This design was run with a modified .lib file in place of the original IHP SG13G2 PDK's. Gate delays, capacitances and power were changed (see the excerpt below), so these are not the results of the original IHP SG13G2. The PDK's .lef, .gds and wire RC files are unchanged.

### config.mk
export PLATFORM = ihp-sg13g2
export DESIGN_NAME = seg_op_arbiter_flat
export DESIGN_NICKNAME = d
export VERILOG_FILES = /design/src/rtl/seg_op_arbiter_if.sv /design/src/rtl/seg_op_arbiter.sv /design/src/flat_wrapper.sv
export SDC_FILE = /design/constraint.sdc
export NUM_CORES = 1
export LEC_CHECK = 0
export ABC_AREA = 1
export BUFFER_PORTS_ARGS = -buffer_cell sg13g2_buf_2
export CORE_ASPECT_RATIO = 0.8
export CORE_MARGIN = 18
export CORE_UTILIZATION = 31
export DETAILED_ROUTE_END_ITERATION = 10
export LIB_FILES = /design/modified/sg13g2_stdcell_typ_1p20V_25C.lib
export PLACE_DENSITY_LB_ADDON = 0.12
export SYNTH_ARGS = -nofsm -noshare
export SYNTH_HDL_FRONTEND = slang
export SYNTH_SLANG_ARGS = --single-unit
### constraint.sdc
create_clock -name clk -period 2 [get_ports clk]
set_input_delay 0.4 -clock clk [delete_from_list [all_inputs] [get_ports clk]]
set_output_delay 0.4 -clock clk [all_outputs]
set_load 0.01 [all_outputs]
### src/rtl/seg_op_arbiter_if.sv
// Purpose: bundles the two requester channels and the display/result side of seg_op_arbiter.
// Latency: none (wires only).
// Backpressure: none; requests are level signals, and each accepted request gets a one-cycle ack.
// Ports: req*/in0_*/in1_*/op_code* come from the requesters; ack0/ack1/busy/grant_id/result/seg go back to them.
interface seg_op_arbiter_if #(
    parameter int N = 4
);
    logic         req0;
    logic [N-1:0] in0_0;
    logic [N-1:0] in1_0;
    logic [1:0]   op_code0;
    logic         req1;
    logic [N-1:0] in0_1;
    logic [N-1:0] in1_1;
    logic [1:0]   op_code1;
    logic         ack0;
    logic         ack1;
    logic         busy;
    logic         grant_id;
    logic [N-1:0] result;
    logic [6:0]   seg;

    // The requester side drives the requests and watches the acks and the display.
    modport master (
        output req0, in0_0, in1_0, op_code0,
        output req1, in0_1, in1_1, op_code1,
        input  ack0, ack1, busy, grant_id, result, seg
    );

    // The arbiter side takes the requests and drives the acks and the display.
    modport slave (
        input  req0, in0_0, in1_0, op_code0,
        input  req1, in0_1, in1_1, op_code1,
        output ack0, ack1, busy, grant_id, result, seg
    );
endinterface

### src/rtl/seg_op_arbiter.sv
// Purpose: round-robin arbiter for two requesters; computes a 2-bit ALU op and shows the result as a 7-segment glyph.
// Latency: grant edge -> ack/result/seg one edge later; the display is then held for HOLD cycles (service every HOLD+2 cycles).
// Backpressure: requests are sampled only in IDLE; while busy, requests and operands are ignored.
// Ports: clk, rst (async active-high), bus (seg_op_arbiter_if.slave: requests in; ack0/ack1, busy, grant_id, result, seg out).
module seg_op_arbiter #(
    parameter int N    = 4,   // operand/result width; must be at least 4 for the glyph lookup
    parameter int HOLD = 8    // display hold in cycles, 1..65535
) (
    input  logic            clk,
    input  logic            rst,
    seg_op_arbiter_if.slave bus
);
    typedef enum logic [1:0] {IDLE, LOAD, SHOW} state_t;

    localparam logic [15:0] HOLD_CNT = 16'(HOLD);

    state_t       state;
    logic [N-1:0] a_q;
    logic [N-1:0] b_q;
    logic [1:0]   op_q;
    logic         gid_q;      // requester captured at the grant
    logic         last_q;     // requester granted most recently
    logic [15:0]  cnt;
    logic [N-1:0] result_q;
    logic [6:0]   seg_q;
    logic         ack0_q;
    logic         ack1_q;
    logic         busy_q;
    logic         grant_id_q;

    logic [N-1:0] alu;
    logic         win;

    function automatic logic [6:0] glyph(input logic [3:0] v);
        case (v)
            4'h0: glyph = 7'b1111110;
            4'h1: glyph = 7'b0110000;
            4'h2: glyph = 7'b1101101;
            4'h3: glyph = 7'b1111001;
            4'h4: glyph = 7'b0110011;
            4'h5: glyph = 7'b1011011;
            4'h6: glyph = 7'b1011111;
            4'h7: glyph = 7'b1110000;
            4'h8: glyph = 7'b1111111;
            4'h9: glyph = 7'b1111011;
            4'hA: glyph = 7'b1110111;
            4'hB: glyph = 7'b0011111;
            4'hC: glyph = 7'b1001110;
            4'hD: glyph = 7'b0111101;
            4'hE: glyph = 7'b1001111;
            default: glyph = 7'b1000111;
        endcase
    endfunction

    // Carry and borrow fall off the top naturally, giving results modulo 2^N.
    always_comb begin
        alu = '0;
        case (op_q)
            2'b00: alu = a_q + b_q;
            2'b01: alu = a_q | b_q;
            2'b10: alu = a_q - b_q;
            default: alu = a_q ^ b_q;
        endcase
    end

    // On a tie, the requester not granted last wins. last_q resets to 1, so requester 0 wins the first tie.
    always_comb begin
        win = 1'b0;
        if (bus.req0 && bus.req1) win = ~last_q;
        else                      win = bus.req1;
    end

    always_ff @(posedge clk or posedge rst) begin
        if (rst) begin
            state      <= IDLE;
            a_q        <= '0;
            b_q        <= '0;
            op_q       <= 2'b00;
            gid_q      <= 1'b0;
            last_q     <= 1'b1;
            cnt        <= 16'd0;
            result_q   <= '0;
            seg_q      <= 7'b0000000;
            ack0_q     <= 1'b0;
            ack1_q     <= 1'b0;
            busy_q     <= 1'b0;
            grant_id_q <= 1'b0;
        end else begin
            ack0_q <= 1'b0;
            ack1_q <= 1'b0;
            case (state)
                IDLE: begin
                    if (bus.req0 || bus.req1) begin
                        gid_q  <= win;
                        last_q <= win;
                        a_q    <= win ? bus.in0_1    : bus.in0_0;
                        b_q    <= win ? bus.in1_1    : bus.in1_0;
                        op_q   <= win ? bus.op_code1 : bus.op_code0;
                        busy_q <= 1'b1;
                        state  <= LOAD;
                    end
                end
                LOAD: begin
                    result_q   <= alu;
                    seg_q      <= glyph(alu[3:0]);
                    ack0_q     <= ~gid_q;
                    ack1_q     <= gid_q;
                    grant_id_q <= gid_q;
                    cnt        <= HOLD_CNT;
                    state      <= SHOW;
                end
                SHOW: begin
                    // Values HOLD down to 1 each take one SHOW cycle; the cycle at 1 is the last one.
                    if (cnt <= 16'd1) begin
                        cnt    <= 16'd0;
                        seg_q  <= 7'b0000000;
                        busy_q <= 1'b0;
                        state  <= IDLE;
                    end else begin
                        cnt <= cnt - 16'd1;
                    end
                end
                default: state <= IDLE;
            endcase
        end
    end

    assign bus.ack0     = ack0_q;
    assign bus.ack1     = ack1_q;
    assign bus.busy     = busy_q;
    assign bus.grant_id = grant_id_q;
    assign bus.result   = result_q;
    assign bus.seg      = seg_q;
endmodule

### src/flat_wrapper.sv
// flat-port wrapper written by rule: the top's interface ports become plain ports
module seg_op_arbiter_flat 
#(
    parameter int N    = 4,                                                                   
    parameter int HOLD = 8                                       
)
  (clk, rst, bus_req0, bus_in0_0, bus_in1_0, bus_op_code0, bus_req1, bus_in0_1, bus_in1_1, bus_op_code1, bus_ack0, bus_ack1, bus_busy, bus_grant_id, bus_result, bus_seg);
  seg_op_arbiter_if #(.N(N)) bus_i ();
  input  logic clk;
  input  logic rst;
  input wire logic [$bits(bus_i.req0)-1:0] bus_req0;
  input wire logic [$bits(bus_i.in0_0)-1:0] bus_in0_0;
  input wire logic [$bits(bus_i.in1_0)-1:0] bus_in1_0;
  input wire logic [$bits(bus_i.op_code0)-1:0] bus_op_code0;
  input wire logic [$bits(bus_i.req1)-1:0] bus_req1;
  input wire logic [$bits(bus_i.in0_1)-1:0] bus_in0_1;
  input wire logic [$bits(bus_i.in1_1)-1:0] bus_in1_1;
  input wire logic [$bits(bus_i.op_code1)-1:0] bus_op_code1;
  output wire logic [$bits(bus_i.ack0)-1:0] bus_ack0;
  output wire logic [$bits(bus_i.ack1)-1:0] bus_ack1;
  output wire logic [$bits(bus_i.busy)-1:0] bus_busy;
  output wire logic [$bits(bus_i.grant_id)-1:0] bus_grant_id;
  output wire logic [$bits(bus_i.result)-1:0] bus_result;
  output wire logic [$bits(bus_i.seg)-1:0] bus_seg;
  assign bus_i.req0 = bus_req0;
  assign bus_i.in0_0 = bus_in0_0;
  assign bus_i.in1_0 = bus_in1_0;
  assign bus_i.op_code0 = bus_op_code0;
  assign bus_i.req1 = bus_req1;
  assign bus_i.in0_1 = bus_in0_1;
  assign bus_i.in1_1 = bus_in1_1;
  assign bus_i.op_code1 = bus_op_code1;
  assign bus_ack0 = bus_i.ack0;
  assign bus_ack1 = bus_i.ack1;
  assign bus_busy = bus_i.busy;
  assign bus_grant_id = bus_i.grant_id;
  assign bus_result = bus_i.result;
  assign bus_seg = bus_i.seg;
  seg_op_arbiter #(.N(N), .HOLD(HOLD)) u_core (.clk(clk), .rst(rst), .bus(bus_i));
endmodule
### ihp-sg13g2_excerpts/config.mk
# Excerpt of ihp-sg13g2/config.mk
# The design's config.mk overrides what is set with ?=.
export DONT_USE_CELLS += \
sg13g2_lgcp_1 \
sg13g2_sighold \
sg13g2_slgcp_1 \
sg13g2_dfrbp_2
export IO_PLACER_V ?= Metal2
export IO_PLACER_H ?= Metal3
export CORE_MARGIN ?= 17.5
export PLACE_DENSITY ?= 0.65
export MIN_ROUTING_LAYER    ?= Metal2
export MAX_ROUTING_LAYER    ?= Metal5
### ihp-sg13g2_excerpts/tech.lef
# Excerpt of ihp-sg13g2/lef/sg13g2_tech.lef
LAYER Metal2
  TYPE ROUTING ;
  DIRECTION VERTICAL ;
  PITCH 0.48 ;
  WIDTH 0.20 ;
END Metal2
LAYER Metal3
  TYPE ROUTING ;
  DIRECTION HORIZONTAL ;
  PITCH 0.42 ;
  WIDTH 0.20 ;
END Metal3
LAYER Metal4
  TYPE ROUTING ;
  DIRECTION VERTICAL ;
  PITCH 0.48 ;
  WIDTH 0.20 ;
END Metal4
LAYER Metal5
  TYPE ROUTING ;
  DIRECTION HORIZONTAL ;
  PITCH 0.42 ;
  WIDTH 0.20 ;
END Metal5
# Excerpt of ihp-sg13g2/lef/sg13g2_stdcell.lef
SITE CoreSite
  CLASS CORE ;
  SIZE 0.48 BY 3.78 ;
END CoreSite
### ihp-sg13g2_excerpts/setRC.tcl
# Excerpt of ihp-sg13g2/setRC.tcl
# Resistance in kohm and capacitance in pF, per um of wire. Final timing uses extracted values instead.
set_layer_rc -layer Metal2 -resistance 2.53519E-03 -capacitance 1.69121E-04
set_layer_rc -layer Metal3 -resistance 1.54329E-03 -capacitance 1.82832E-04
set_layer_rc -layer Metal4 -resistance 6.31424E-04 -capacitance 1.66454E-04
set_layer_rc -layer Metal5 -resistance 6.84051E-04 -capacitance 8.57431E-05
set_wire_rc -signal -resistance 2.07259E-03 -capacitance 1.73072E-04
set_wire_rc -clock -resistance 2.48603E-03 -capacitance 1.44812E-04
### ihp-sg13g2_excerpts/modified/cells.lib
/* modified .lib (not the original values) */
/* Excerpt of the modified library that the flow read. It holds, for a selection of cell families,
   the type with the most instances after synthesis of run 1. It also covers part of the worst setup
   path after layout of run 1. Some of that path's arcs have their delay table, with only the index
   points near the path's slews and loads. The other tables are samples, cut to their first index
   points. Everything else is left out. */
/* /design/modified/sg13g2_stdcell_typ_1p20V_25C.lib (modified) */
library (sg13g2_stdcell_typ_1p20V_25C) {
  delay_model : table_lookup;
  capacitive_load_unit (1,pf);
  leakage_power_unit : "1pW";
  time_unit : "1ns";
  voltage_unit : "1V";
  nom_voltage : 1.2;
  power_lut_template (POWER_7x7ds1) {
    variable_1 : input_transition_time;
    variable_2 : total_output_net_capacitance;
  }
  lu_table_template (TIMING_DELAY_7x7ds1) {
    variable_1 : input_net_transition;
    variable_2 : total_output_net_capacitance;
  }
  power_lut_template (passive_POWER_7x1ds1) {
    variable_1 : input_transition_time;
  }
  cell (sg13g2_a21oi_1) {
    area : 9.072;
    cell_leakage_power : 147.675;
    pin (Y) {
      direction : "output";
      function : "!((A1*A2)+B1)";
    }
    pin (A1) {
      direction : "input";
      capacitance : 0.00204947;
    }
    pin (A2) {
      direction : "input";
      capacitance : 0.00207365;
    }
    pin (B1) {
      direction : "input";
      capacitance : 0.00195724;
    }
  }
  cell (sg13g2_a21oi_2) {
    area : 14.5152;
    pin (Y) {
      direction : "output";
      function : "!((A1*A2)+B1)";
      timing () {
        related_pin : "A1";
        timing_sense : negative_unate;
        timing_type : combinational;
        cell_rise (TIMING_DELAY_7x7ds1) {
          index_1 ("0.0186, 0.0966");
          index_2 ("0.001, 0.0468");
          values ( \
            "0.0584842, 0.244572", \
            "0.0921981, 0.288923" \
          );
        }
      }
    }
    pin (A1) {
      direction : "input";
      capacitance : 0.00395287;
    }
    pin (A2) {
      direction : "input";
      capacitance : 0.00413459;
    }
    pin (B1) {
      direction : "input";
      capacitance : 0.00383527;
    }
  }
  cell (sg13g2_and2_1) {
    area : 9.072;
    cell_leakage_power : 206.415;
    pin (X) {
      direction : "output";
      function : "(A*B)";
      timing () {
        related_pin : "A";
        timing_sense : positive_unate;
        timing_type : combinational;
        cell_rise (TIMING_DELAY_7x7ds1) {
          index_1 ("0.0186, 0.0966");
          index_2 ("0.001, 0.0234");
          values ( \
            "0.0676235, 0.137784", \
            "0.100457, 0.17161" \
          );
        }
      }
    }
    pin (A) {
      direction : "input";
      capacitance : 0.00195777;
    }
    pin (B) {
      direction : "input";
      capacitance : 0.00195281;
    }
  }
  cell (sg13g2_buf_1) {
    area : 7.2576;
    cell_leakage_power : 157.753;
    pin (X) {
      direction : "output";
      function : "A";
      timing () {
        related_pin : "A";
        timing_sense : positive_unate;
        timing_type : combinational;
        cell_rise (TIMING_DELAY_7x7ds1) {
          index_1 ("0.0966, 0.174");
          index_2 ("0.001, 0.0234, 0.039");
          values ( \
            "0.126121, 0.226827, 0.29317", \
            "0.157758, 0.259584, 0.325801" \
          );
        }
      }
    }
    pin (A) {
      direction : "input";
      capacitance : 0.0014712;
    }
  }
  cell (sg13g2_dfrbpq_1) {
    area : 48.9888;
    cell_leakage_power : 607.514;
    pin (Q) {
      direction : "output";
      function : "IQ";
    }
    pin (CLK) {
      direction : "input";
      capacitance : 0.00221574;
      internal_power () {
        rise_power (passive_POWER_7x1ds1) {
          index_1 ("0.0186, 0.0966");
          values ( \
            "0.0143608, 0.0138587" \
          );
        }
      }
    }
    pin (D) {
      direction : "input";
      capacitance : 0.0011357;
    }
    pin (RESET_B) {
      direction : "input";
      capacitance : 0.00406933;
    }
    ff (IQ,IQN) {
      clear : "RESET_B'";
      clocked_on : "CLK";
      next_state : "D";
    }
  }
  cell (sg13g2_dfrbpq_2) {
    area : 50.8032;
    pin (Q) {
      direction : "output";
      function : "IQ";
      timing () {
        related_pin : "CLK";
        timing_sense : non_unate;
        timing_type : rising_edge;
        cell_rise (TIMING_DELAY_7x7ds1) {
          index_1 ("0.0186, 0.0966, 0.174");
          index_2 ("0.001, 0.0468, 0.078");
          values ( \
            "0.172503, 0.246422, 0.291288", \
            "0.211179, 0.285089, 0.32992", \
            "0.237636, 0.31153, 0.356319" \
          );
        }
      }
    }
    pin (CLK) {
      direction : "input";
      capacitance : 0.00222325;
    }
    pin (D) {
      direction : "input";
      capacitance : 0.00113862;
    }
    pin (RESET_B) {
      direction : "input";
      capacitance : 0.00410458;
    }
    ff (IQ,IQN) {
      clear : "RESET_B'";
      clocked_on : "CLK";
      next_state : "D";
    }
  }
  cell (sg13g2_inv_1) {
    area : 5.4432;
    cell_leakage_power : 101.435;
    pin (Y) {
      direction : "output";
      function : "!(A)";
    }
    pin (A) {
      direction : "input";
      capacitance : 0.00263805;
    }
  }
  cell (sg13g2_inv_4) {
    area : 10.8864;
    pin (Y) {
      direction : "output";
      function : "!(A)";
      timing () {
        related_pin : "A";
        timing_sense : negative_unate;
        timing_type : combinational;
        cell_fall (TIMING_DELAY_7x7ds1) {
          index_1 ("0.0186, 0.0966");
          index_2 ("0.001, 0.0936, 0.156");
          values ( \
            "0.020656, 0.0915852, 0.135818", \
            "0.040615, 0.14945, 0.197569" \
          );
        }
      }
    }
    pin (A) {
      direction : "input";
      capacitance : 0.0103234;
    }
  }
  cell (sg13g2_nand2_1) {
    area : 7.2576;
    cell_leakage_power : 131.618;
    pin (Y) {
      direction : "output";
      function : "!(A*B)";
      timing () {
        related_pin : "A";
        timing_sense : negative_unate;
        timing_type : combinational;
        cell_fall (TIMING_DELAY_7x7ds1) {
          index_1 ("0.0186, 0.0966, 0.174, 0.3294");
          index_2 ("0.001, 0.0234");
          values ( \
            "0.0379881, 0.156419", \
            "0.0666933, 0.208655", \
            "0.0828736, 0.253509", \
            "0.105001, 0.324015" \
          );
        }
      }
      internal_power () {
        related_pin : "B";
        rise_power (POWER_7x7ds1) {
          index_1 ("0.0186, 0.0966");
          index_2 ("0.001, 0.0234");
          values ( \
            "0.00249359, 0.0026822", \
            "0.00229858, 0.00250818" \
          );
        }
      }
    }
    pin (A) {
      direction : "input";
      capacitance : 0.0026262;
    }
    pin (B) {
      direction : "input";
      capacitance : 0.00271009;
    }
  }
  cell (sg13g2_nor2_1) {
    area : 7.2576;
    cell_leakage_power : 102.825;
    pin (Y) {
      direction : "output";
      function : "!(A+B)";
      timing () {
        related_pin : "A";
        timing_sense : negative_unate;
        timing_type : combinational;
        cell_rise (TIMING_DELAY_7x7ds1) {
          index_1 ("0.0186, 0.0966, 0.174");
          index_2 ("0.001, 0.0234, 0.039");
          values ( \
            "0.0641803, 0.264563, 0.401925", \
            "0.100384, 0.312181, 0.450005", \
            "0.120056, 0.35373, 0.493312" \
          );
        }
      }
    }
    pin (A) {
      direction : "input";
      capacitance : 0.00249336;
    }
    pin (B) {
      direction : "input";
      capacitance : 0.00239363;
    }
  }
  cell (sg13g2_o21ai_1) {
    area : 9.072;
    cell_leakage_power : 207.69;
    pin (Y) {
      direction : "output";
      function : "!((A1+A2)*B1)";
      timing () {
        related_pin : "A1";
        timing_sense : negative_unate;
        timing_type : combinational;
        cell_fall (TIMING_DELAY_7x7ds1) {
          index_1 ("0.0966, 0.174, 0.3294");
          index_2 ("0.001, 0.0234, 0.039");
          values ( \
            "0.0761407, 0.183617, 0.251404", \
            "0.0934814, 0.21455, 0.285015", \
            "0.115929, 0.264731, 0.343149" \
          );
        }
      }
      internal_power () {
        related_pin : "B1";
        rise_power (POWER_7x7ds1) {
          index_1 ("0.0186, 0.0966");
          index_2 ("0.001, 0.0234");
          values ( \
            "0.00214041, 0.00278949", \
            "0.00194658, 0.00249118" \
          );
        }
      }
    }
    pin (A1) {
      direction : "input";
      capacitance : 0.00279839;
    }
    pin (A2) {
      direction : "input";
      capacitance : 0.0027727;
    }
    pin (B1) {
      direction : "input";
      capacitance : 0.00266399;
    }
  }
  cell (sg13g2_xnor2_1) {
    area : 14.5152;
    cell_leakage_power : 249.302;
    pin (Y) {
      direction : "output";
      function : "!(A^B)";
      timing () {
        related_pin : "A";
        timing_sense : non_unate;
        timing_type : combinational;
        cell_rise (TIMING_DELAY_7x7ds1) {
          index_1 ("0.0186, 0.0966, 0.174, 0.3294");
          index_2 ("0.001, 0.0234, 0.039");
          values ( \
            "0.0516763, 0.177094, 0.26253", \
            "0.0778409, 0.207654, 0.293435", \
            "0.0940948, 0.234049, 0.320571", \
            "0.115786, 0.280736, 0.372816" \
          );
        }
      }
    }
    pin (A) {
      direction : "input";
      capacitance : 0.00522826;
    }
    pin (B) {
      direction : "input";
      capacitance : 0.00473213;
    }
  }
}
The following results are with the modified .lib, not the original.
# Word level (Yosys, flattened, before mapping)
# Memory sizes are Yosys's and may differ from the RTL's.
# Cells that the tools add are included.
# classes
addsub	3
n_lt_le_gt_ge	1
n_eq_ne	6
n_mux	17
bitwise	4
n_reduce_logical	10
# op_table
cell	count
$pmux 16 s2	1
$le 16x1->1 const B	1
$mux 16	1
$sub 16x1->16 const B	1
$pmux 7 s2	1
$pmux 4 s3	1
$mux 4	2
$mux 7	1
$mux 2	3
$pmux 2 s3	1
$reduce_and 2->1	3
$mux 1	5
$add 4x4->4	1
$eq 2x1->1 const B	2
$eq 2x2->1 const B	2
$logic_not 2->1	2
$ne 2x1->1 const B	2
$or 4x4->4	1
$reduce_bool 2->1	2
$sub 4x4->4	1
$xor 4x4->4	1
$reduce_and 3->1	1
$not 1->1	2
$pmux 1 s2	1
other kinds (2)	2
# word_totals
register_bits	45
rom_bits	112
in_bits	24
output_inout_bits	15
elab_cells	55
mem_count	1
# memory_table
memory	words	width	rd	rd_clocked_by_memory_dff	write_ports	line_no	text
(name not given)	16	7	1	0	0	seg_op_arbiter.sv:35	case (v)

# Depth between registers and ports, before layout
# Gate-level depths: netlist of run 1.
# An unclocked memory read counts as a cell.
# logic_depth
word_depth	4
depth_mapped	15
mapped_depth_nobuf	14

# Worst setup path before layout of run 1
# OpenSTA, ideal clock, no wires.
# synth_timing
path_type	register to register
from	reg u_core.op_q[0]
to	reg u_core.seg_q[1], in the netlist u_core.bus.seg[1]
setup_ns	0.132
arrival_time_ns	1.471
required_ns	1.868
path_slack_ns	0.397
path_stages_with_launch	16
path_buffers	2
period_less_slack_ns	1.603
path_cell_list	dfrbpq_1 -> buf_16 -> inv_8 -> nand2_2 -> o21ai_1 -> xnor2_1 -> xnor2_1 -> inv_2 -> o21ai_1 -> xor2_1 -> o21ai_1 -> buf_8 -> o21ai_1 -> o21ai_1 -> nand2_1 -> o21ai_1
# synth_between
elab_chain_len	4
elab_cells_between_ends	6
cone_classes	eq/ne: 2; mux: 2; reduce/logical: 1; memory: 1
# synth_rtl
item	line_no	text
from (decl)	seg_op_arbiter.sv:20	logic [1:0] op_q;
from (signal assigned)	seg_op_arbiter.sv:98	op_q <= win ? bus.op_code1 : bus.op_code0;
$eq 2x2->1, or another cell as far along	seg_op_arbiter.sv:58	case (op_q)
$pmux 4 s3 (*)	seg_op_arbiter.sv:58	
$mem_v2 16x7 (*)	n/a	
$pmux 7 s2 (*)	seg_op_arbiter.sv:91	case (state)
to (signal assigned)	seg_op_arbiter.sv:105	seg_q <= glyph(alu[3:0]);
to (decl)	seg_op_arbiter.sv:25	logic [6:0] seg_q;
# Every way passes the cells marked *; elsewhere a longest branch is shown, timed or not.
# A chain may end at the register's enable or synchronous reset.

# Worst setup path after layout of run 1
# layout_timing
from	reg u_core.op_q[1]
to	reg u_core.seg_q[4], in the netlist u_core.bus.seg[4]
# Same word-level chain as after synthesis.

# Use of the excerpt's cells after synthesis of run 1
# synth_cell_usage
cell	count	area_um2
nand2_1	80	580.6
dfrbpq_1	45	2204.5
o21ai_1	42	381.0
inv_1	31	168.7
nor2_1	16	116.1
xnor2_1	13	188.7
a21oi_1	11	99.8
and2_1	5	45.4
buf_1	5	36.3
a21oi_2	2	29.0
inv_4	1	10.9
types not in the excerpt (19)	63	711.2
all cells	314	4572.3

# Slew, load and delay along the final worst setup path of run 1
# With extracted wires. A load is pins plus wire; the timer also models wire resistance, so a delay can differ from the table's value at that load.
# layout_launch
path_type	register to register
launch_clock_arrival_ns	0.3616
# layout_arcs
cell	pins	edge_in_out	input_wire_delay_ns	in_slew_ns	output_load_pF	cell_delay_ns	out_arrival_ns
dfrbpq_2	CLK->Q	rise->rise	0.0000	0.0666	0.0277	0.2391	0.6007
inv_4	A->Y	rise->fall	0.0005	0.0694	0.0107	0.0436	0.6448
o21ai_1	A2->Y	fall->rise	0.0000	0.0285	0.0101	0.1315	0.7763
xnor2_1	A->Y	rise->rise	0.0002	0.1370	0.0122	0.1541	0.9306
nand2_1	A->Y	rise->fall	0.0000	0.1278	0.0046	0.0977	1.0283
a21oi_2	A1->Y	fall->rise	0.0000	0.0702	0.0165	0.1461	1.1745
o21ai_1	A1->Y	rise->fall	0.0002	0.1305	0.0123	0.1410	1.3158
xor2_1	B->X	fall->fall	0.0001	0.1012	0.0033	0.1138	1.4296
o21ai_1	A1->Y	fall->rise	0.0000	0.0611	0.0092	0.1461	1.5758
buf_1	A->X	rise->rise	0.0001	0.1348	0.0153	0.2062	1.7822
nand2_1	A->Y	rise->fall	0.0002	0.1096	0.0030	0.0826	1.8650
o21ai_1	B1->Y	fall->rise	0.0000	0.0576	0.0040	0.0516	1.9167
nand2_1	A->Y	rise->fall	0.0000	0.0852	0.0074	0.1022	2.0189
o21ai_1	B1->Y	fall->rise	0.0001	0.0918	0.0023	0.0562	2.0752
# layout_path_end
arrival_time_ns	2.0753
required_ns	2.2314
path_slack_ns	0.1561

The following results are with the modified .lib, not the original.
==> summary.md, run 1 <==
| Metric | Value |
|---|---|
| Status | `finished, final reports clean` |
| Nets | `about 400` |
| Share of layout cells above drive strength 1 | `0.180` |
| WL Metal4 | `~100 um` |
| Clock sink total | `between 40 and 50` |
| Routed vias | `approximately 2200` |
| Routability cong. | `~0.48` |
| Max Slew Vio Count | `0` |
| Share of Yosys cell area claimed by the top area cell type | `0.482` |
| Drt via density | `roughly 5.7` |
| Die Footprint | `24800 sq um` |
| Syn nets | `338` |
| R2R setup slack | `~0.16 ns` |
| # IOs | `39` |
| Chip width | `172 um` |
| CP Capture Type | `flip-flop` |
| Sequential fraction of the synthesis area | `0.482` |
| Synthesis-stage register bit count | `45` |
| Dpl cells | `360` |
| Number of synthesis warnings | `1` |
| Routed length on Metal3 | `4410 um` |
| Die Y | `145 um` |
| Worst hold margin | `between 0.2 and 0.3 ns` |
| Vias in the first global route | `between 2000 and 2500` |
| RSZ-0062 raised after global routing | `true` |
| Max Cap Viol | `0` |
| Commonest register cell after synthesis | `dfrbpq_1` |
| Worst Max-Slew Pin Slew | `between 0.2 and 0.3 ns` |
| Clk_skew | `0.0111 ns` |
| Initial drt markers | `between 80 and 90` |
| Core Region | `between 10000 and 15000 sq um` |
| CTS tree | `built` |
| Overall routed net length | `roughly 8300 um` |
| GRT overflow | `0` |
| DP HPWL | `about 6600 um` |
| Hold Path Class | `in2reg` |
| Root buf cell | `buf_4` |
| Initial DRT Pass Iterations | `4` |
| Syn-to-layout area delta | `12.1%` |
| Layout Cells excl Fill | `between 300 and 400` |
| Post-CTS Hold Buffers | `0` |
| Fmax | `0.542 GHz` |
| Startpoint types | `flip-flop` |
| Antenna violations before repair | `0` |
| Tcrit/Tclk final | `0.922` |
| # DRC | `0` |
| Number of max-fanout violations in the final report | `0` |
| Relative slew slack | `0.888` |
| Pin count of the biggest net entering global routing | `9` |
| Worst endpoint data arrival time | `between 2 and 2.5 ns` |
| Clk pin slew, worst setup/hold paths | `0.07 ns` |
| Fillers | `945` |
| Port Buffer Count | `38` |
| Final Critical Period | `roughly 1.8 ns` |
| Critical Path RT | `about 2.2 ns` |
| Sequential cell area | `2210 sq um` |
| Tap cells | `0` |
| Max Root-Sink Buffers | `2` |
| Starting Density | `0.319` |
| Critical Path Fanout Max | `5` |
| Core Rows | `28` |
| Total CTS buffers | `9` |
| Most instantiated cells after synthesis | `nand2_1 (80), dfrbpq_1 (45), o21ai_1 (42)` |
| Synth cell types | `30` |
| Mean Syn Cell Area | `between 10 and 15 sq um` |
| Area contributors post-synth | `dfrbpq_1 (48%), nand2_1 (13%), o21ai_1 (8.3%)` |
| Synth area leader | `dfrbpq_1` |
| Multi-input combinational cell area | `between 1500 and 2000 sq um` |
| Antenna cell count | `0` |
| First-pass GRT wire length | `around 13000 um` |
| Depth of the CTS H-tree | `3` |
| Post-Synthesis Cells | `314` |
| Most common cell in the netlist | `nand2_1` |
| Routed length per placed instance | `22.0 um` |
| Final antenna-violating net count | `0` |
| WL Metal2 | `3800 um` |
| Final Hold Fails | `0` |
| Worst-Skew Late Latency | `between 0.3 and 0.4 ns` |
| Mapped cell area | `approximately 4600 sq um` |
| Setup violators final | `0` |
| Critical path type | `reg2reg` |
| GRT Overall Usage | `0.0475` |
## worst max-delay path, stage by stage (launching register included)
cell and delay, ns:
dfrbpq_2 0.24, inv_4 0.04, o21ai_1 0.13, xnor2_1 0.15, nand2_1 0.10, a21oi_2 0.15
o21ai_1 0.14, xor2_1 0.11, o21ai_1 0.15, buf_1 0.21, nand2_1 0.08, o21ai_1 0.05
nand2_1 0.10, o21ai_1 0.06
## layout make-up
| class | count | share of cell area |
|---|---|---|
| repair buffers | 64 | 0.105 |
| flip-flops and latches | 45 | 0.431 |
| inverters | 35 | 0.0414 |
| multi-input cells | 222 | 0.389 |
| clock buffers | 12 | 0.0340 |
## cells in the final DEF (no fill, tap or decap), types with 2 or more instances in the layout
cell type	Yosys	layout
and2_1	5	5
nand3_1	20	20
a21o_1	6	6
nand2_2	1	2
nor2_2	2	2
xor2_1	3	3
nor2_1	16	16
a21oi_1	11	10
o21ai_1	42	42
dfrbpq_1	45	43
nand2b_1	7	7
buf_4	1	12
nor3_1	6	6
inv_2	2	2
a21oi_2	2	3
nor4_1	2	2
nand2_1	80	79
dfrbpq_2	0	2
nor2b_1	2	2
buf_1	5	23
buf_2	3	41
inv_1	31	31
xnor2_1	13	13
## path summary, 6_finish.rpt
kind,start,end,depth (start not counted)
worst max-delay path,u_core.op_q[1],u_core.bus.seg[4],13
min in group asynchronous,rst,u_core.bus.grant_id,2
worst max register to register,u_core.op_q[1],u_core.bus.seg[4],13
worst min-delay path,bus_in1_0[2],u_core.b_q[2],3
worst min register to register,u_core.bus.seg[3],u_core.bus.seg[3],2
max in group asynchronous,rst,u_core.bus.seg[3],4
## per-stage QoR
stage          utilization  TNS, ns  instance area (sq um)  setup slack [ns]
3_5_place_dp         0.342        0                   4900            0.0568
5_1_grt              0.358  -0.0367                   5130           -0.0244
6_report             0.358        0                   5130             0.156
4_1_cts              0.354        0                   5070            0.0323
2_1_floorplan            -        0                   4570             0.397
3_3_place_gp         0.342        0                   4900            0.0922
## what timing repair did
action / in CTS / in global routing
setup buffers: 0 / 6
setup endpoints to repair: 0 / 7
gates resized for setup: 0 / 4
## flip-flops by register name (all words and copies together) (netlist names)
| register | flops |
|---|---|
| u_core.bus.ack1 | 1 |
| u_core.bus.busy | 1 |
| u_core.gid_q | 1 |
| u_core.bus.result | 4 |
| u_core.b_q | 4 |
| u_core.a_q | 4 |
| u_core.bus.ack0 | 1 |
| u_core.state | 2 |
| u_core.cnt | 16 |
| u_core.bus.grant_id | 1 |
| u_core.last_q | 1 |
| u_core.bus.seg | 7 |
| u_core.op_q | 2 |
## cells by family (layout without fill, tap and decap cells)
logic type	after synthesis	after routing	share of synthesized area
xor+xnor	16	16	0.0508
buf+inv	47	111	0.0837
compound gates	62	62	0.131
flops	45	45	0.482
simple gates	144	144	0.253
## routing by layer
metal / vias to the layer above / part of all wire / track usage
Metal1: 1171 / - / -
Metal2: 967 / 0.46 / 0.0999
Metal3: 28 / 0.53 / 0.0905
Metal4: 0 / 0.012 / 0
Metal5: - / 0 / 0
Power of run 1 is not shown: default switching activity piles up to over one toggle a cycle in this logic, so the estimate is an artifact.
==> run 2: changes to the inputs <==
==> constraint.sdc (replaced) <==
create_clock -name clk -period 2.2 [get_ports clk]
set_input_delay 0.44 -clock clk [delete_from_list [all_inputs] [get_ports clk]]
set_output_delay 0.44 -clock clk [all_outputs]
set_load 0.01 [all_outputs]
The following results are with the modified .lib, not the original.
==> run 2 against run 1 <==
Against the previous run:
- fmax is 4.8% lower
- flip-flop and latch count stayed put
- first-iteration DRC count is 42% higher
- hold slack better by 0.042 ns
- cell count is 2.4% lower
- register-to-register slack better by 0.11 ns
- highest routed layer is now Metal5
- routed wire length is 1.5% lower
- sequential share of layout area is 0.61 points higher
- cell area is 1.5% lower
- critical path type unchanged
==> summary.md, run 2 (synthesized netlist as in run 1, its figures left out) <==
| Metric | Value |
|---|---|
| Status | `finished, final reports clean` |
| GRT overflow | `0` |
| Nets | `between 300 and 400` |
| Fillers | `roughly 980` |
| Setup violators final | `0` |
| Max Root-Sink Buffers | `2` |
| Core Rows | `28` |
| CP top delay family | `compound AO/OA/AOI/OAI gates` |
| Most frequent cells in the layout | `nand2_1 (80), dfrbpq_1 (44), o21ai_1 (42)` |
| Worst-Skew Late Latency | `0.35 ns` |
| Clk_skew | `about 0.0077 ns` |
| Antenna violations before repair | `0` |
| First-pass GRT wire length | `approximately 13000 um` |
| Core Region | `14300 sq um` |
| Clk pin slew, worst setup/hold paths | `0.07 ns` |
| Root buf cell | `buf_4` |
| Overall routed net length | `between 8000 and 9000 um` |
| Pin count of the biggest net entering global routing | `9` |
| Tap cells | `0` |
| Initial DRT Pass Iterations | `4` |
| Critical Path RT | `2.44 ns` |
| Starting Density | `0.319` |
| Startpoint types | `flip-flop` |
| Routed length on Metal3 | `4310 um` |
| Post-CTS setup buffers | `0` |
| Share of layout cells above drive strength 1 | `0.176` |
| DP HPWL | `~6500 um` |
| Drt via density | `roughly 5.7` |
| Crit path max-delay cell type | `dfrbpq_1` |
| Cell mode on critical path | `o21ai_1` |
| Final antenna-violating net count | `0` |
| Syn-to-layout area delta | `10.5%` |
| Vias in the first global route | `2241` |
| Depth of the CTS H-tree | `3` |
| Max incr delay on CP | `0.29 ns` |
| Routability cong. | `between 0.4 and 0.5` |
| WL Metal2 | `about 3800 um` |
| Fmax | `around 0.52 GHz` |
| Multi-input combinational cell area | `1980 sq um` |
| Post-CTS Hold Buffers | `0` |
| # IOs | `39` |
| CTS tree | `built` |
| Tcrit/Tclk final | `0.880` |
| Critical Path Fanout Max | `6` |
| Hold Path Class | `reg2reg` |
| Chip width | `roughly 170 um` |
| CP Capture Type | `flip-flop` |
| Sum Neg Setup Slack | `0 ns` |
| Final Hold Fails | `0` |
| Die Footprint | `approximately 25000 sq um` |
| Max FFs per register | `16` |
| # DRC | `0` |
| Total CTS buffers | `9` |
| Routed length per placed instance | `around 22 um` |
| Critical path, cell by cell | `inv_4 -> o21ai_1 -> xnor2_1 -> xnor2_1 -> xnor2_1 -> a21oi_1 -> nand3_1 -> o21ai_1 -> o21ai_1 -> nand2_1 -> o21ai_1` |
| Final Critical Period | `about 1.9 ns` |
| Sum of buffers and inverters on the critical path | `1` |
| Port Buffer Count | `38` |
| Number of max-fanout violations in the final report | `0` |
| GRT Overall Usage | `0.0468` |
| WL Metal4 | `around 50 um` |
| R2R setup slack | `~0.26 ns` |
| Max Slew Vio Count | `0` |
| Relative slew slack | `0.873` |
| Antenna cell count | `0` |
| Critical path type | `reg2reg` |
| RSZ-0062 raised after global routing | `false` |
| Routed vias | `~2100` |
| Worst Max-Slew Pin Slew | `0.318 ns` |
| Commonest non-fill, non-tap cell in the layout | `nand2_1` |
| Biggest register | `u_core.cnt` |
| Max Cap Viol | `0` |
| Sequential cell area | `2210 sq um` |
| Worst endpoint data arrival time | `about 2.2 ns` |
| Die Y | `145 um` |
| Initial drt markers | `126` |
| Clock sink total | `45` |
## run 2: final timing paths
path / cells past startpoint / startpoint / endpoint
worst max-delay path: 11 / u_core.op_q[1] / u_core.bus.seg[1]
worst min-delay path: 2 / u_core.cnt[8] / u_core.cnt[8]
worst max register to register: 11 / u_core.op_q[1] / u_core.bus.seg[1]
worst min register to register: 2 / u_core.cnt[8] / u_core.cnt[8]
max in group asynchronous: 4 / rst / u_core.bus.seg[0]
min in group asynchronous: 2 / rst / u_core.cnt[1]
## run 2: repair_timing
item	CTS	global route
gates resized for setup	0	2
hold endpoints to repair	0	0
setup endpoints to repair	0	1
## run 2: layout make-up
class                      count  area share
clock buffer                  12      0.0345
inverter                      35      0.0420
multi-input combinational    222       0.393
sequential                    45       0.437
timing repair buffer          55      0.0937
## run 2: worst register-to-register path, stage by stage (launching register included)
cell and delay [ns]:
dfrbpq_1 0.29, inv_4 0.07, o21ai_1 0.11, xnor2_1 0.15, xnor2_1 0.12, xnor2_1 0.08
a21oi_1 0.29, nand3_1 0.29, o21ai_1 0.20, o21ai_1 0.10, nand2_1 0.06, o21ai_1 0.05
## run 2: through the flow
step | hold slack [ns] | cells | utilization | instance area (sq um) | setup slack [ns]
3_3_place_gp | 0.291 | 357 | 0.340 | 4870 | 0.254
4_1_cts | 0.289 | 369 | 0.352 | 5050 | 0.237
6_report | 0.309 | 369 | 0.353 | 5050 | 0.264
5_1_grt | 0.287 | 369 | 0.353 | 5050 | 0.0402
3_5_place_dp | 0.294 | 357 | 0.340 | 4870 | 0.253
2_1_floorplan | 0.264 | 314 | - | 4570 | 0.597
## run 2: per-layer routing
layer | vias up | track usage | part of all wire
Metal5 | - | 0 | 0.00073
Metal4 | 2 | 0 | 0.0061
Metal3 | 15 | 0.0911 | 0.53
Metal2 | 943 | 0.0960 | 0.47
Metal1 | 1151 | - | -
Power of run 2 is left out for the same reason.
==> run 3: changes to the inputs <==
--- a/config.mk
+++ b/config.mk
@@ -9,7 +9,7 @@
 export BUFFER_PORTS_ARGS = -buffer_cell sg13g2_buf_2
 export CORE_ASPECT_RATIO = 0.8
 export CORE_MARGIN = 18
-export CORE_UTILIZATION = 31
+export CORE_UTILIZATION = 51
 export DETAILED_ROUTE_END_ITERATION = 10
 export LIB_FILES = /design/modified/sg13g2_stdcell_typ_1p20V_25C.lib
 export PLACE_DENSITY_LB_ADDON = 0.12
The following results are with the modified .lib, not the original.
==> run 3 against run 2 <==
Against the previous run:
- sequential share of layout area is 0.083 points lower
- global-route usage up 2.0 points
- flip-flop and latch count unchanged
- cell count rose by 0.27%
- largest cell class unchanged
- worst setup slack better by 0.0052 ns
- hold slack hardly changed
- routed wire length down 6.9%
- die area decreased by 31%
- count of clock-buffer cells in the layout is the same
==> summary.md, run 3 (synthesized netlist as in run 1, its figures left out) <==
| Metric | Value |
|---|---|
| Status | `finished, final reports clean` |
| Startpoint types | `flip-flop` |
| Drt via density | `5.54` |
| Routed length on Metal3 | `around 3700 um` |
| Clk_skew | `0.00946 ns` |
| Share of layout cells above drive strength 1 | `0.173` |
| DP HPWL | `between 6000 and 7000 um` |
| WL Metal4 | `~110 um` |
| # IOs | `39` |
| Clock sink total | `45` |
| Overall routed net length | `about 7600 um` |
| Tap cells | `0` |
| Total CTS buffers | `9` |
| Max Root-Sink Buffers | `2` |
| RSZ-0062 raised after global routing | `false` |
| GRT Overall Usage | `0.0667` |
| Critical path type | `reg2reg` |
| Core Rows | `22` |
| Core Region | `around 8800 sq um` |
| Worst-Skew Late Latency | `roughly 0.36 ns` |
| WL Metal2 | `about 3800 um` |
| Setup violators final | `0` |
| Vias in the first global route | `2176` |
| Die Footprint | `between 15000 and 20000 sq um` |
| Max Cap Viol | `0` |
| Initial drt markers | `120` |
| First-pass GRT wire length | `~13000 um` |
| Routed length per placed instance | `between 20 and 25 um` |
| Chip width | `roughly 140 um` |
| Depth of the CTS H-tree | `3` |
| Routed vias | `slightly above 2000` |
| Fmax | `about 0.52 GHz` |
| CP Capture Type | `flip-flop` |
| Dpl cells | `~360` |
| Initial DRT Pass Iterations | `4` |
| Syn-to-layout area delta | `10.6%` |
| Clk pin slew, worst setup/hold paths | `around 0.070 ns` |
| Max FFs per register | `16` |
| GRT overflow | `0` |
| Worst Max-Slew Pin Slew | `~0.32 ns` |
| Port Buffer Count | `38` |
| Layout Cells excl Fill | `370` |
| Post-CTS setup buffers | `0` |
| Antenna violations before repair | `0` |
| Pin count of the biggest net entering global routing | `9` |
| Sum Neg Setup Slack | `0 ns` |
| Final Hold Fails | `0` |
| Final Critical Period | `between 1.5 and 2 ns` |
| Critical Path Fanout Max | `6` |
| Root buf cell | `buf_4` |
| Max Slew Vio Count | `0` |
| Starting Density | `0.521` |
| Antenna cell count | `0` |
| # DRC | `0` |
| CTS tree | `built` |
| Commonest non-fill, non-tap cell in the layout | `nand2_1` |
| Worst endpoint data arrival time | `about 2.2 ns` |
| Most frequent cells in the layout | `nand2_1 (80), dfrbpq_1 (45), o21ai_1 (42)` |
| Nets | `about 390` |
| Worst hold margin | `0.309 ns` |
| Final antenna-violating net count | `0` |
| Relative slew slack | `0.874` |
| Die Y | `approximately 120 um` |
| Critical Path RT | `around 2.4 ns` |
| Number of max-fanout violations in the final report | `0` |
| Tcrit/Tclk final | `0.878` |
| Hold Path Class | `in2reg` |
| Biggest register | `u_core.cnt` |
| Routability cong. | `around 0.48` |
run 3: cell count changes in the layout (fill, tap and decap cells not counted):
cell / before / now
dfrbpq_1: 44 / 45
dfrbpq_2: 1 / 0
buf_1: 14 / 15
run 3: critical path, cell delays in order, from the launching register on:
cell and delay [ns]:
dfrbpq_1 0.29, inv_4 0.06, o21ai_1 0.11, xnor2_1 0.15, nand2_1 0.10, a21oi_2 0.15, o21ai_1 0.12, xor2_1 0.11
o21ai_1 0.23, buf_2 0.24, nand3_1 0.10, nand3_1 0.08, nand2_1 0.07
run 3: metal layers:
metal | global-route usage | share of wire | up-vias
Metal3 | 0.116 | 0.49 | 13
Metal2 | 0.154 | 0.50 | 883
Metal4 | 0.00139 | 0.014 | 0
Metal1 | - | - | 1155
Metal5 | 0 | 0 | -
run 3: final cells by class:
type	count	area [sq um]
Inverter	35	212
Timing Repair Buffer	56	481
Sequential cell	45	2200
Fill cell	513	3720
Clock buffer	12	174
Multi-Input combinational cell	222	1980
run 3: timing repair:
action | in CTS | in global routing
setup endpoints to repair | 0 | 1
hold buffers | 0 | 0
resized for setup | 0 | 1
run 3: worst paths after layout:
check                                from           endpoint  slack [ns]  cells after the start
setup / recovery           u_core.op_q[1]  u_core.bus.seg[6]        0.27                     12
hold / removal               bus_in1_0[2]      u_core.b_q[2]        0.31                      3
setup reg to reg           u_core.op_q[1]  u_core.bus.seg[6]        0.27                     12
hold reg to reg              u_core.gid_q    u_core.bus.ack0        0.31                      1
max in group asynchronous             rst  u_core.bus.seg[4]        1.12                      4
min in group asynchronous             rst    u_core.bus.ack0        0.45                      2
run 3: through the flow:
step                setup slack [ns]   util  cell area, sq um
global placement               0.333  0.556              4880
global route                  0.0179  0.576              5060
CTS                            0.248  0.576              5050
floorplan                      0.597      -              4570
detailed placement             0.283  0.556              4880
finish                         0.269  0.576              5060
Power of run 3 is left out for the same reason.
